## config.mk

```make
export PLATFORM = ihp-sg13g2
export DESIGN_NAME = vector_issue_sequencer
export DESIGN_NICKNAME = d
export VERILOG_FILES = /design/src/rtl/vector_pkg.sv /design/src/rtl/vector_issue_sequencer_lane_mask_gen.sv /design/src/rtl/vector_issue_sequencer.sv
export SDC_FILE = /design/constraint.sdc
export NUM_CORES = 1
export LEC_CHECK = 0
export ABC_AREA = 1
export BUFFER_PORTS_ARGS = -buffer_cell sg13g2_buf_2
export CAP_MARGIN = 20
export CORE_AREA = 24 24 113 134
export DETAILED_ROUTE_END_ITERATION = 10
export DIE_AREA = 0 0 137 158
export PLACE_DENSITY = 0.69
export SLEW_MARGIN = 20
export SYNTH_ARGS = -nofsm -noshare
export SYNTH_HDL_FRONTEND = slang
export SYNTH_SLANG_ARGS = --single-unit
```

## constraint.sdc

```tcl
create_clock -name clk -period 4.3 [get_ports clk]
set_input_delay 0.645 -clock clk [delete_from_list [all_inputs] [get_ports clk]]
set_output_delay 0.645 -clock clk [all_outputs]
set_load 0.01 [all_outputs]
```

## src/rtl/vector_pkg.sv

```systemverilog
// Shared types and defaults for the vector issue sequencer.
package vector_pkg;

    localparam int N_DEF     = 24;
    localparam int ELEMS_DEF = 16;
    localparam int LANES_DEF = 4;

    typedef enum logic {
        IDLE  = 1'b0,
        ISSUE = 1'b1
    } vseq_state_t;

    localparam logic [N_DEF-1:0] VNOP = '0;

endpackage

```

## src/rtl/vector_issue_sequencer_lane_mask_gen.sv

```systemverilog
// Combinational lane-mask and last-beat generator for one beat starting at ElemBase.
module lane_mask_gen #(
    parameter int LANES = 4,
    parameter int IDXW  = 4
) (
    input  logic [IDXW:0]    ElemBase,
    input  logic [IDXW:0]    vl,
    output logic [LANES-1:0] LaneMask,
    output logic             Last
);

    // One extra bit so ElemBase + LANES can never wrap.
    logic [IDXW+1:0] base_ext;
    logic [IDXW+1:0] vl_ext;

    assign base_ext = {1'b0, ElemBase};
    assign vl_ext   = {1'b0, vl};

    always_comb begin
        LaneMask = '0;
        for (int i = 0; i < LANES; i++) begin
            LaneMask[i] = (base_ext + (IDXW+2)'(i)) < vl_ext;
        end
        Last = (base_ext + (IDXW+2)'(LANES)) >= vl_ext;
    end

endmodule

```

## src/rtl/vector_issue_sequencer.sv

```systemverilog
// Issues a decoded vector instruction to execute as LANES-wide beats and freezes F/D meanwhile.
// Optional performance counters are enabled with the VSEQ_PERF_EN macro.
module vector_issue_sequencer
    import vector_pkg::*;
#(
    parameter int N     = N_DEF,
    parameter int ELEMS = ELEMS_DEF,
    parameter int LANES = LANES_DEF,
    parameter int IDXW  = $clog2(ELEMS)
) (
    input  logic             clk,
    input  logic             rst,
    input  logic [N-1:0]     InstrD_vector,
    input  logic [IDXW:0]    VLD,
    input  logic             ReadyE,
    input  logic             FlushE,
    output logic [N-1:0]     InstrE_vector,
    output logic [IDXW-1:0]  ElemBaseE,
    output logic [LANES-1:0] LaneMaskE,
    output logic             ValidE,
    output logic             LastE,
    output logic             StallV,
    output logic             state_dbg
`ifdef VSEQ_PERF_EN
    ,
    output logic [31:0]      BeatCount,
    output logic [31:0]      StallCount
`endif
);

    vseq_state_t      state_q, state_d;
    logic [N-1:0]     instr_q, instr_d;
    logic [IDXW:0]    vl_q, vl_d;
    logic [IDXW:0]    base_q, base_d;
    logic [IDXW:0]    vl_in;
    logic             valid_q, valid_d;
    logic [LANES-1:0] mask_q, mask_d;
    logic             last_q, last_d;
    logic             accept;
    logic             load_ok;

    assign vl_in   = (VLD > (IDXW+1)'(ELEMS)) ? (IDXW+1)'(ELEMS) : VLD;
    assign load_ok = (InstrD_vector != N'(VNOP)) && (vl_in != '0);
    assign accept  = valid_q && ReadyE;

    // Mask/last are computed for the *next* beat so they can be registered.
    lane_mask_gen #(
        .LANES (LANES),
        .IDXW  (IDXW)
    ) u_mask (
        .ElemBase (base_d),
        .vl       (vl_d),
        .LaneMask (mask_d),
        .Last     (last_d)
    );

    always_comb begin
        state_d = state_q;
        instr_d = instr_q;
        vl_d    = vl_q;
        base_d  = base_q;
        valid_d = valid_q;
        if (FlushE) begin
            state_d = IDLE;
            valid_d = 1'b0;
            base_d  = '0;
        end else begin
            case (state_q)
                IDLE: begin
                    if (load_ok) begin
                        state_d = ISSUE;
                        instr_d = InstrD_vector;
                        vl_d    = vl_in;
                        base_d  = '0;
                        valid_d = 1'b1;
                    end
                end
                ISSUE: begin
                    if (accept) begin
                        if (last_q) begin
                            base_d = '0;
                            if (load_ok) begin
                                instr_d = InstrD_vector;
                                vl_d    = vl_in;
                            end else begin
                                state_d = IDLE;
                                valid_d = 1'b0;
                            end
                        end else begin
                            base_d = base_q + (IDXW+1)'(LANES);
                        end
                    end
                end
                default: begin
                    state_d = IDLE;
                    valid_d = 1'b0;
                end
            endcase
        end
    end

    always_ff @(posedge clk) begin
        if (rst) begin
            state_q <= IDLE;
            instr_q <= '0;
            vl_q    <= '0;
            base_q  <= '0;
            valid_q <= 1'b0;
            mask_q  <= '0;
            last_q  <= 1'b0;
        end else begin
            state_q <= state_d;
            instr_q <= instr_d;
            vl_q    <= vl_d;
            base_q  <= base_d;
            valid_q <= valid_d;
            mask_q  <= valid_d ? mask_d : '0;
            last_q  <= valid_d && last_d;
        end
    end

    assign InstrE_vector = instr_q;
    assign ElemBaseE     = base_q[IDXW-1:0];
    assign LaneMaskE     = mask_q;
    assign ValidE        = valid_q;
    assign LastE         = last_q;
    assign StallV        = (state_q == ISSUE) && !(valid_q && last_q && ReadyE);
    assign state_dbg     = (state_q == ISSUE);

`ifdef VSEQ_PERF_EN
    always_ff @(posedge clk) begin
        if (rst) begin
            BeatCount  <= '0;
            StallCount <= '0;
        end else begin
            if (accept) BeatCount  <= BeatCount + 32'd1;
            if (StallV) StallCount <= StallCount + 32'd1;
        end
    end
`endif

endmodule
```

==> results.cfg, run 1 <==
[critical_path]
slowest_stage = buf_1
cp_cell_sequence = buf_2, nor2_1, nand2_1, nor2_1, nand3_1, nand3_1, buf_1, buf_1, buf_1, buf_1, o21ai_1, a21oi_1
end_kind = register
rrSetupSlack_ps = 2480
cp.depth = 12
crit_type = in2reg
required_ps = 4400
r2r_end = LaneMaskE[3]
crit_arrival_ps = 2160
crit_top_cell = buf_1
r2r_start = ValidE
max_stage_delay_ps = 200
start_kind = input pin
crit_path_max_fanout = 8
worst-path-buf-inv = 5
cp_top_family = buffers and inverters
ff2ff_path_depth = 13

[clock_tree]
path_clk_slew_ps = 40
clock_latency_ps = 230
cts_resized = 0
clock-root-buffer = buf_4
cts_max_level = 3
cts_sinks = 41
postCtsSetupBuffers = 0
cts_buffers = 9
clockBufferDepth = 2
cts_tree = built
hold_buffers = 0

[place]
hpwl_mm = 7.38
io_buffers = 68
dp_cells = 410
globalplace.congestion = 0.537

[global_routing]
grt_overflow = 0
use_metal3 = 0.0876
antenna_found_initial = 0
grt_use_total = 0.0575
grt.busiest_layer = Metal2
grt_pass1_vias = 2197
grtUsagemetal2 = 0.151
metal4_usage = 0
grt_pass1_wl_mm = 13.9
grt_max_degree = 9

[worst_hold_path]
min_path_cells = 2
hold_class = reg2reg
hold_start = InstrE_vector[15]
min_to = InstrE_vector[15]

[synth]
yosys_register_bits = 41
ys_types = 25
synth_top_area_frac = 0.486
yosys-top-cells-area = dfrbpq_1 49%, o21ai_1 8.1%, a21oi_1 7.9%
synth_compound_area_frac = 0.181
syn_area_mm2 = 0.00414
synthMuxAreaShare = 0.00439
syn_inst = 302
synthXorXnorAreaFrac = 0.0105
yosysSeqAreaShare = 0.486
syn_avg_cell_area_um2 = 13.7
synth_comb_area_leader = simple AND/OR/NAND/NOR gates
yosysWarnings = 1
synth-simple-area-share = 0.225
yosysTopAreaCell = dfrbpq_1

[finish]
seqCellArea_mm2 = 0.00201
drive_above_1_share = 0.223
area_growth_pct = 25.6
multi_input_area_mm2 = 0.00174
mostFrequentLayoutCell = buf_2
final_core_util = 0.553
layout_common_cells = 68 x buf_2, 50 x inv_1, 41 x dfrbpq_1, 41 x tiehi, 41 x nand2_1
insertedDiodeCount = 0
fillCellCount = 566
final_nets = 454
final_cell_count_no_fill = 426

[power_and_ir_drop]
ir_drop_mv = 1.42
cellPowerDensity_mw_per_mm2 = 156
p_total_w = 0.000811
leakagePower_nw = 280

[sta]
final.min_clock_period_ps = 2070
drv_fanout = 0
setup_tns_ps = 0
timing.fmax_ghz = 0.484
fin_worst_skew_ps = 7.45
report.final.slew_viol_count = 0
min_period_over_period = 0.481
max_slew_margin = 0.846
grt_setup_unrepaired = false
tightest_slew_ps = 387
hold_violations = 0
setup_viol = 0

[routing]
drt_iter0_markers = 134
firstDrtPassIters = 4
drc = 0
drt_wl_total_mm = 8.84
ant_nets = 0
viasPerCell = 5.12
avgRoutedWirePerCell_um = 20.7
via_count = 2183

[floorplanning]
start_util = 0.440
die-height_um = 158
core_area_mm2 = 0.00940
tap_cells = 0
io_pins = 69
dieWidth_um = 137
dieArea_mm2 = 0.0216
rows = 28

[job]
drv_cap = 0

[outcome]
status = complete, no violations
[synth_stat cells]
library cell	instances
inv_1	43
a21o_1	1
nand2b_1	2
nor2_1	39
tiehi	1
o21ai_1	37
xor2_1	1
nand3_1	11
nor2_2	6
a22oi_1	4
nand2_2	5
and2_1	1
buf_1	12
nand2_1	41
buf_8	1
a21oi_1	36
a21oi_2	2
dfrbpq_1	41
nand3b_1	1
xnor2_1	2
mux2_1	1
and3_1	2
nor2b_1	4
nor3_1	3
inv_2	5
[layer usage]
layer   up-vias  routed length (µm)
Metal5        -                   0
Metal4        0                 134
Metal3       25                3880
Metal2      964                4820
Metal1     1194                   -
[report_power, final]
part	internal (W)	switching [W]
sequential	0.000542	0.00000664
combinational	0.0000349	0.0000549
clock	0.0000818	0.0000902
[metrics by stage]
stage	instance area [µm²]	hold WS (ps)	setup WS [ps]
after floorplan	4430	291	2400
after global placement	5030	275	2040
after detailed placement	5030	280	2000
after CTS	5190	294	2240
after global routing	5190	313	2040
final	5190	291	2230
[cells by family (layout without fill, tap and decap cells)]
family          Yosys count  in the layout
simple gates            115            115
compound gates           80             80
buf+inv                  61            145
flops                    41             41
xor+xnor                  3              3
other cells               1             41
mux                       1              1
[worst register-to-register path: cells and delay by family (launching register included)]
family,cells,stage delay [ps]
buffers and inverters,1,40
flip-flops,1,230
AND/OR/NAND/NOR,9,1040
AO/OA/AOI/OAI,3,400
[registers in the layout, summed over array words and instances, names as in the netlist]
name           count
ValidE             1
state_dbg          1
base_q             5
LaneMaskE          4
vl_q               5
InstrE_vector     24
LastE              1
[worst max-delay path by stage]
stage | startpoint | end | slack [ps]
floorplan | ReadyE | LaneMaskE[3] | 2400
global placement | InstrD_vector[15] | InstrE_vector[1] | 2040
detailed placement | InstrD_vector[15] | InstrE_vector[0] | 2000
CTS | InstrD_vector[15] | InstrE_vector[0] | 2240
global route | ReadyE | LaneMaskE[3] | 2040
finish | InstrD_vector[17] | InstrE_vector[0] | 2230
[area by class of cell]
cell class	instances	share of cell area
clock buffer	9	0.0251
clock inverter	7	0.00733
inverter	48	0.0520
multi-input combinational	199	0.335
sequential	41	0.387
tie	41	0.0573
timing repair buffer	81	0.137
No activity file was read; power rests on OpenSTA's default activity.
==> run 2: changes to the inputs <==
PLACE_DENSITY = 0.72   (was 0.69)
clock period = 1.9 ns   (was 4.3 ns; I/O delays follow)
==> run 2 against run 1 <==
Compared with the run above:
- first-iteration DRC count shrank 22%
- worst hold slack lost 80 ps
- sequential power grew 130%
- via count is 5.0% higher
- routed wire length grew 3.7%
- sequential share of layout area is 0.80 points lower
==> results.cfg, run 2 (synthesis results as in run 1) <==
[finish]
fin_area_mm2 = 0.00531
seqCellArea_mm2 = 0.00201
layout_common_cells = 69 x buf_2, 49 x inv_1, 41 x tiehi, 41 x nand2_1, 40 x dfrbpq_1
fillCellCount = 542
area_growth_pct = 28.4
final_nets = 469
drive_above_1_share = 0.222
insertedDiodeCount = 0
final_cell_count_no_fill = 441
mostFrequentLayoutCell = buf_2
multi_input_area_mm2 = 0.00174
largest_reg_flops = 24

[place]
globalplace.congestion = 0.540
hpwl_mm = 7.65
io_buffers = 68
pre_cts_ws_ps = 72.0
dp_cells = 421
placed_area_mm2 = 0.00511

[sta]
final.min_clock_period_ps = 1650
report.final.slew_viol_count = 0
grt_setup_unrepaired = false
tightest_slew_ps = 269
fin_worst_skew_ps = 2.54
setup_tns_ps = 0
hold_violations = 0
setup_viol = 0
drv_fanout = 0
post-route-worst-setup-slack_ps = 251
min_period_over_period = 0.868
timing.fmax_ghz = 0.606
max_slew_margin = 0.893

[routing]
ant_nets = 0
drt_wl_total_mm = 9.16
firstDrtPassIters = 4
avgRoutedWirePerCell_um = 20.8
via_count = 2293
drc = 0
viasPerCell = 5.20
drt_iter0_markers = 104

[job]
drv_cap = 0

[worst_hold_path]
hold_class = in2reg

[floorplanning]
io_pins = 69
tap_cells = 0
rows = 28
dieArea_mm2 = 0.0216
dieWidth_um = 137
start_util = 0.440
core_area_mm2 = 0.00940
die-height_um = 158

[global_routing]
antenna_found_initial = 0
grt_max_degree = 9
grt_pass1_wl_mm = 14.3
grt_overflow = 0
grt_use_total = 0.0593
grt_pass1_vias = 2229

[clock_tree]
cts_buffers = 9
clockBufferDepth = 2
clock_latency_ps = 220
cts_max_level = 3
path_clk_slew_ps = 40
hold_buffers = 0
cts_tree = built
clock-root-buffer = buf_4
cts_sinks = 41

[power_and_ir_drop]
power_frac_seq = 0.675
switching_power_w = 0.000348
leakagePower_nw = 277
ir_drop_mv = 3.61
p_sw_frac = 0.189
power_frac_comb = 0.113
pwr-share-clk = 0.212
cellPowerDensity_mw_per_mm2 = 347
p_int_w = 0.00149

[critical_path]
crit_path_max_fanout = 8
crit_arrival_ps = 1750
crit_type = in2reg
start_kind = input pin
end_kind = register
required_ps = 2000

[outcome]
status = complete, no violations
run 2: power by group through the flow:
stage               combinational, W  clock, W  sequential (W)
floorplan                   0.000100         0         0.00126
global placement            0.000202         0         0.00126
detailed placement          0.000206         0         0.00126
CTS                         0.000207  0.000406         0.00124
global route                0.000237  0.000442         0.00124
finish                      0.000208  0.000391         0.00124
run 2: worst paths after layout:
path	endpoint	startpoint	cells past startpoint	slack, ps
worst max-delay path	InstrE_vector[23]	InstrD_vector[15]	13	250
worst min-delay path	vl_q[2]	rst	2	210
worst max register to register	LaneMaskE[3]	ValidE	15	260
worst min register to register	InstrE_vector[16]	InstrE_vector[16]	2	290
run 2: final cells by class:
class                   instances  share of cell area
clock buffers                   9              0.0246
clock inverters                 7             0.00718
inverters                      48              0.0513
multi-input cells             199               0.327
flip-flops and latches         41               0.379
tie cells                      41              0.0560
repair buffers                 96               0.155
run 2: critical path: stages:
cell,delay (ps)
buf_2,60
nor2_1,70
nand2_1,60
nor2_1,90
nand3_1,130
nand3_1,140
buf_1,90
buf_1,110
buf_1,170
buf_1,180
buf_1,190
o21ai_1,90
a21oi_1,80
run 2: timing repair:
| item | in CTS | in global routing |
|---|---|---|
| setup endpoints to repair | 0 | 4 |
| resized for setup | 0 | 2 |
| endpoints found under the hold margin | 0 | 0 |
| setup buffers | 0 | 4 |
run 2: per-stage QoR:
stage                     power (W)   util  hold slack (ps)
after floorplan             0.00136      -              291
after global placement      0.00146  0.543              275
after detailed placement    0.00146  0.543              278
after CTS                   0.00186  0.561              198
after global routing        0.00192  0.565              191
final                       0.00184  0.565              211
run 2: layer usage:
layer   track usage  up-vias  routed length, µm  share of wire
Metal1            -     1225                  -              -
Metal2        0.160      996               4980           0.54
Metal3       0.0866       70               3910           0.43
Metal4      0.00108        2                273          0.030
Metal5            0        -                  5        0.00055
==> run 3: changes to the inputs <==
PLACE_DENSITY = 0.69   (was 0.72)
clock period = 2.12 ns   (was 1.9 ns; I/O delays follow)
==> run 3 against run 2 <==
Compared with the run above:
- clock skew rose by 5.2 ps
- worst hold slack improved by 11 ps
- register-to-register slack improved by 110 ps
- non-clock buffer count fell by 14
- critical path type is now reg2reg
- first-iteration DRC count rose by 55%
- routed wire length fell by 2.8%
- combinational power fell by 12%
==> results.cfg, run 3 (synthesis results as in run 1) <==
[outcome]
status = complete, no violations

[routing]
viasPerCell = 5.13
via_count = 2192
firstDrtPassIters = 4
avgRoutedWirePerCell_um = 20.9
drt_iter0_markers = 161
ant_nets = 0
drc = 0
drt_wl_total_mm = 8.90

[worst_hold_path]
hold_start = rst
min_path_cells = 2
hold_class = in2reg
min_to = vl_q[2]

[critical_path]
rrSetupSlack_ps = 370
r2r_start = ValidE
end_kind = register
crit_arrival_ps = 1860
r2r_end = LaneMaskE[3]
ff2ff_path_depth = 13
start_kind = register
crit_top_cell = nand3_1
cp_cell_sequence = nand2_2, inv_2, a21oi_2, nor2_2, nand3_1, nor2_2, a22oi_1, nand3_1, nand2_1, nor2_1, nand3_1, nand2_1, a21oi_1
max_stage_delay_ps = 240
slowest_stage = dfrbpq_1
crit_type = reg2reg
crit_path_max_fanout = 6
required_ps = 2240

[clock_tree]
clock_latency_ps = 230
cts_buffers = 9
cts_tree = built
cts_sinks = 41
cts_max_level = 3
path_clk_slew_ps = 50
clockBufferDepth = 2
postCtsSetupBuffers = 0
hold_buffers = 0
cts_resized = 0
clock-root-buffer = buf_4

[sta]
fin_worst_skew_ps = 7.74
setup_viol = 0
hold_violations = 0
final.min_clock_period_ps = 1750
min_period_over_period = 0.823
setup_tns_ps = 0
max_slew_margin = 0.882
post-route-worst-setup-slack_ps = 375
drv_fanout = 0
report.final.slew_viol_count = 0
timing.fmax_ghz = 0.573
grt_setup_unrepaired = false
tightest_slew_ps = 297

[global_routing]
grt_pass1_wl_mm = 13.8
grt_pass1_vias = 2188
antenna_found_initial = 0
grt_max_degree = 9
grt_use_total = 0.0575
grt_overflow = 0

[power_and_ir_drop]
leakagePower_nw = 280
cellPowerDensity_mw_per_mm2 = 317
ir_drop_mv = 2.50

[floorplanning]
io_pins = 69
dieWidth_um = 137
dieArea_mm2 = 0.0216
tap_cells = 0
die-height_um = 158
start_util = 0.440
rows = 28
core_area_mm2 = 0.00940

[place]
pre_cts_ws_ps = 240
io_buffers = 68
placed_area_mm2 = 0.00503
hpwl_mm = 7.46
globalplace.congestion = 0.535
dp_cells = 411

[finish]
area_growth_pct = 25.8
largest_reg_flops = 24
insertedDiodeCount = 0
drive_above_1_share = 0.225
fin_area_mm2 = 0.00520
mostFrequentLayoutCell = buf_2
layout_common_cells = 69 x buf_2, 50 x inv_1, 41 x dfrbpq_1, 41 x tiehi, 41 x nand2_1
final_cell_count_no_fill = 427
final_nets = 455

[job]
drv_cap = 0
[run 3: cell types whose count changed in the layout (fill, tap and decap cells not counted)]
cell and change:
buf_1 -14, dfrbpq_1 +1, dfrbpq_2 -1, inv_1 +1, inv_2 -1
[run 3: per-layer routing]
| layer | wire length [µm] | GRT usage | up-vias |
|---|---|---|---|
| Metal1 | - | - | 1198 |
| Metal2 | 4880 | 0.154 | 947 |
| Metal3 | 3780 | 0.0846 | 47 |
| Metal4 | 244 | 0.00151 | 0 |
| Metal5 | 0 | 0 | - |
[run 3: cell type report]
| class | count | area, µm² |
|---|---|---|
| Sequential cell | 41 | 2010 |
| Fill cell | 570 | 4190 |
| Clock inverter | 7 | 38.1 |
| Tie cell | 41 | 298 |
| Timing Repair Buffer | 82 | 720 |
| Multi-Input combinational cell | 199 | 1740 |
| Inverter | 48 | 270 |
| Clock buffer | 9 | 131 |
[run 3: per-stage QoR]
stage / util / power [W] / hold slack, ps
2_1_floorplan: - / 0.00122 / 291
3_3_place_gp: 0.536 / 0.00131 / 275
3_5_place_dp: 0.536 / 0.00131 / 278
4_1_cts: 0.554 / 0.00166 / 214
5_1_grt: 0.554 / 0.00172 / 196
6_report: 0.554 / 0.00165 / 222
[run 3: report_power, final]
group	internal (W)	switching (W)
Clock	0.000166	0.000188
Sequential	0.00110	0.0000137
Combinational	0.0000715	0.000110
[run 3: critical path: cells and delay by family (launching register included)]
kind / cells / cell delay [ps]
compound gates: 3 / 400
buf+inv: 1 / 40
flops: 1 / 240
simple gates: 9 / 960
[run 3: worst max-delay path by stage]
stage | start | to | slack, ps
6_report | ValidE | LaneMaskE[3] | 370
5_1_grt | ValidE | LaneMaskE[0] | 160
3_5_place_dp | InstrD_vector[1] | LaneMaskE[3] | 240
4_1_cts | ValidE | LaneMaskE[3] | 380
3_3_place_gp | InstrD_vector[1] | InstrE_vector[2] | 240
2_1_floorplan | ReadyE | LaneMaskE[3] | 550
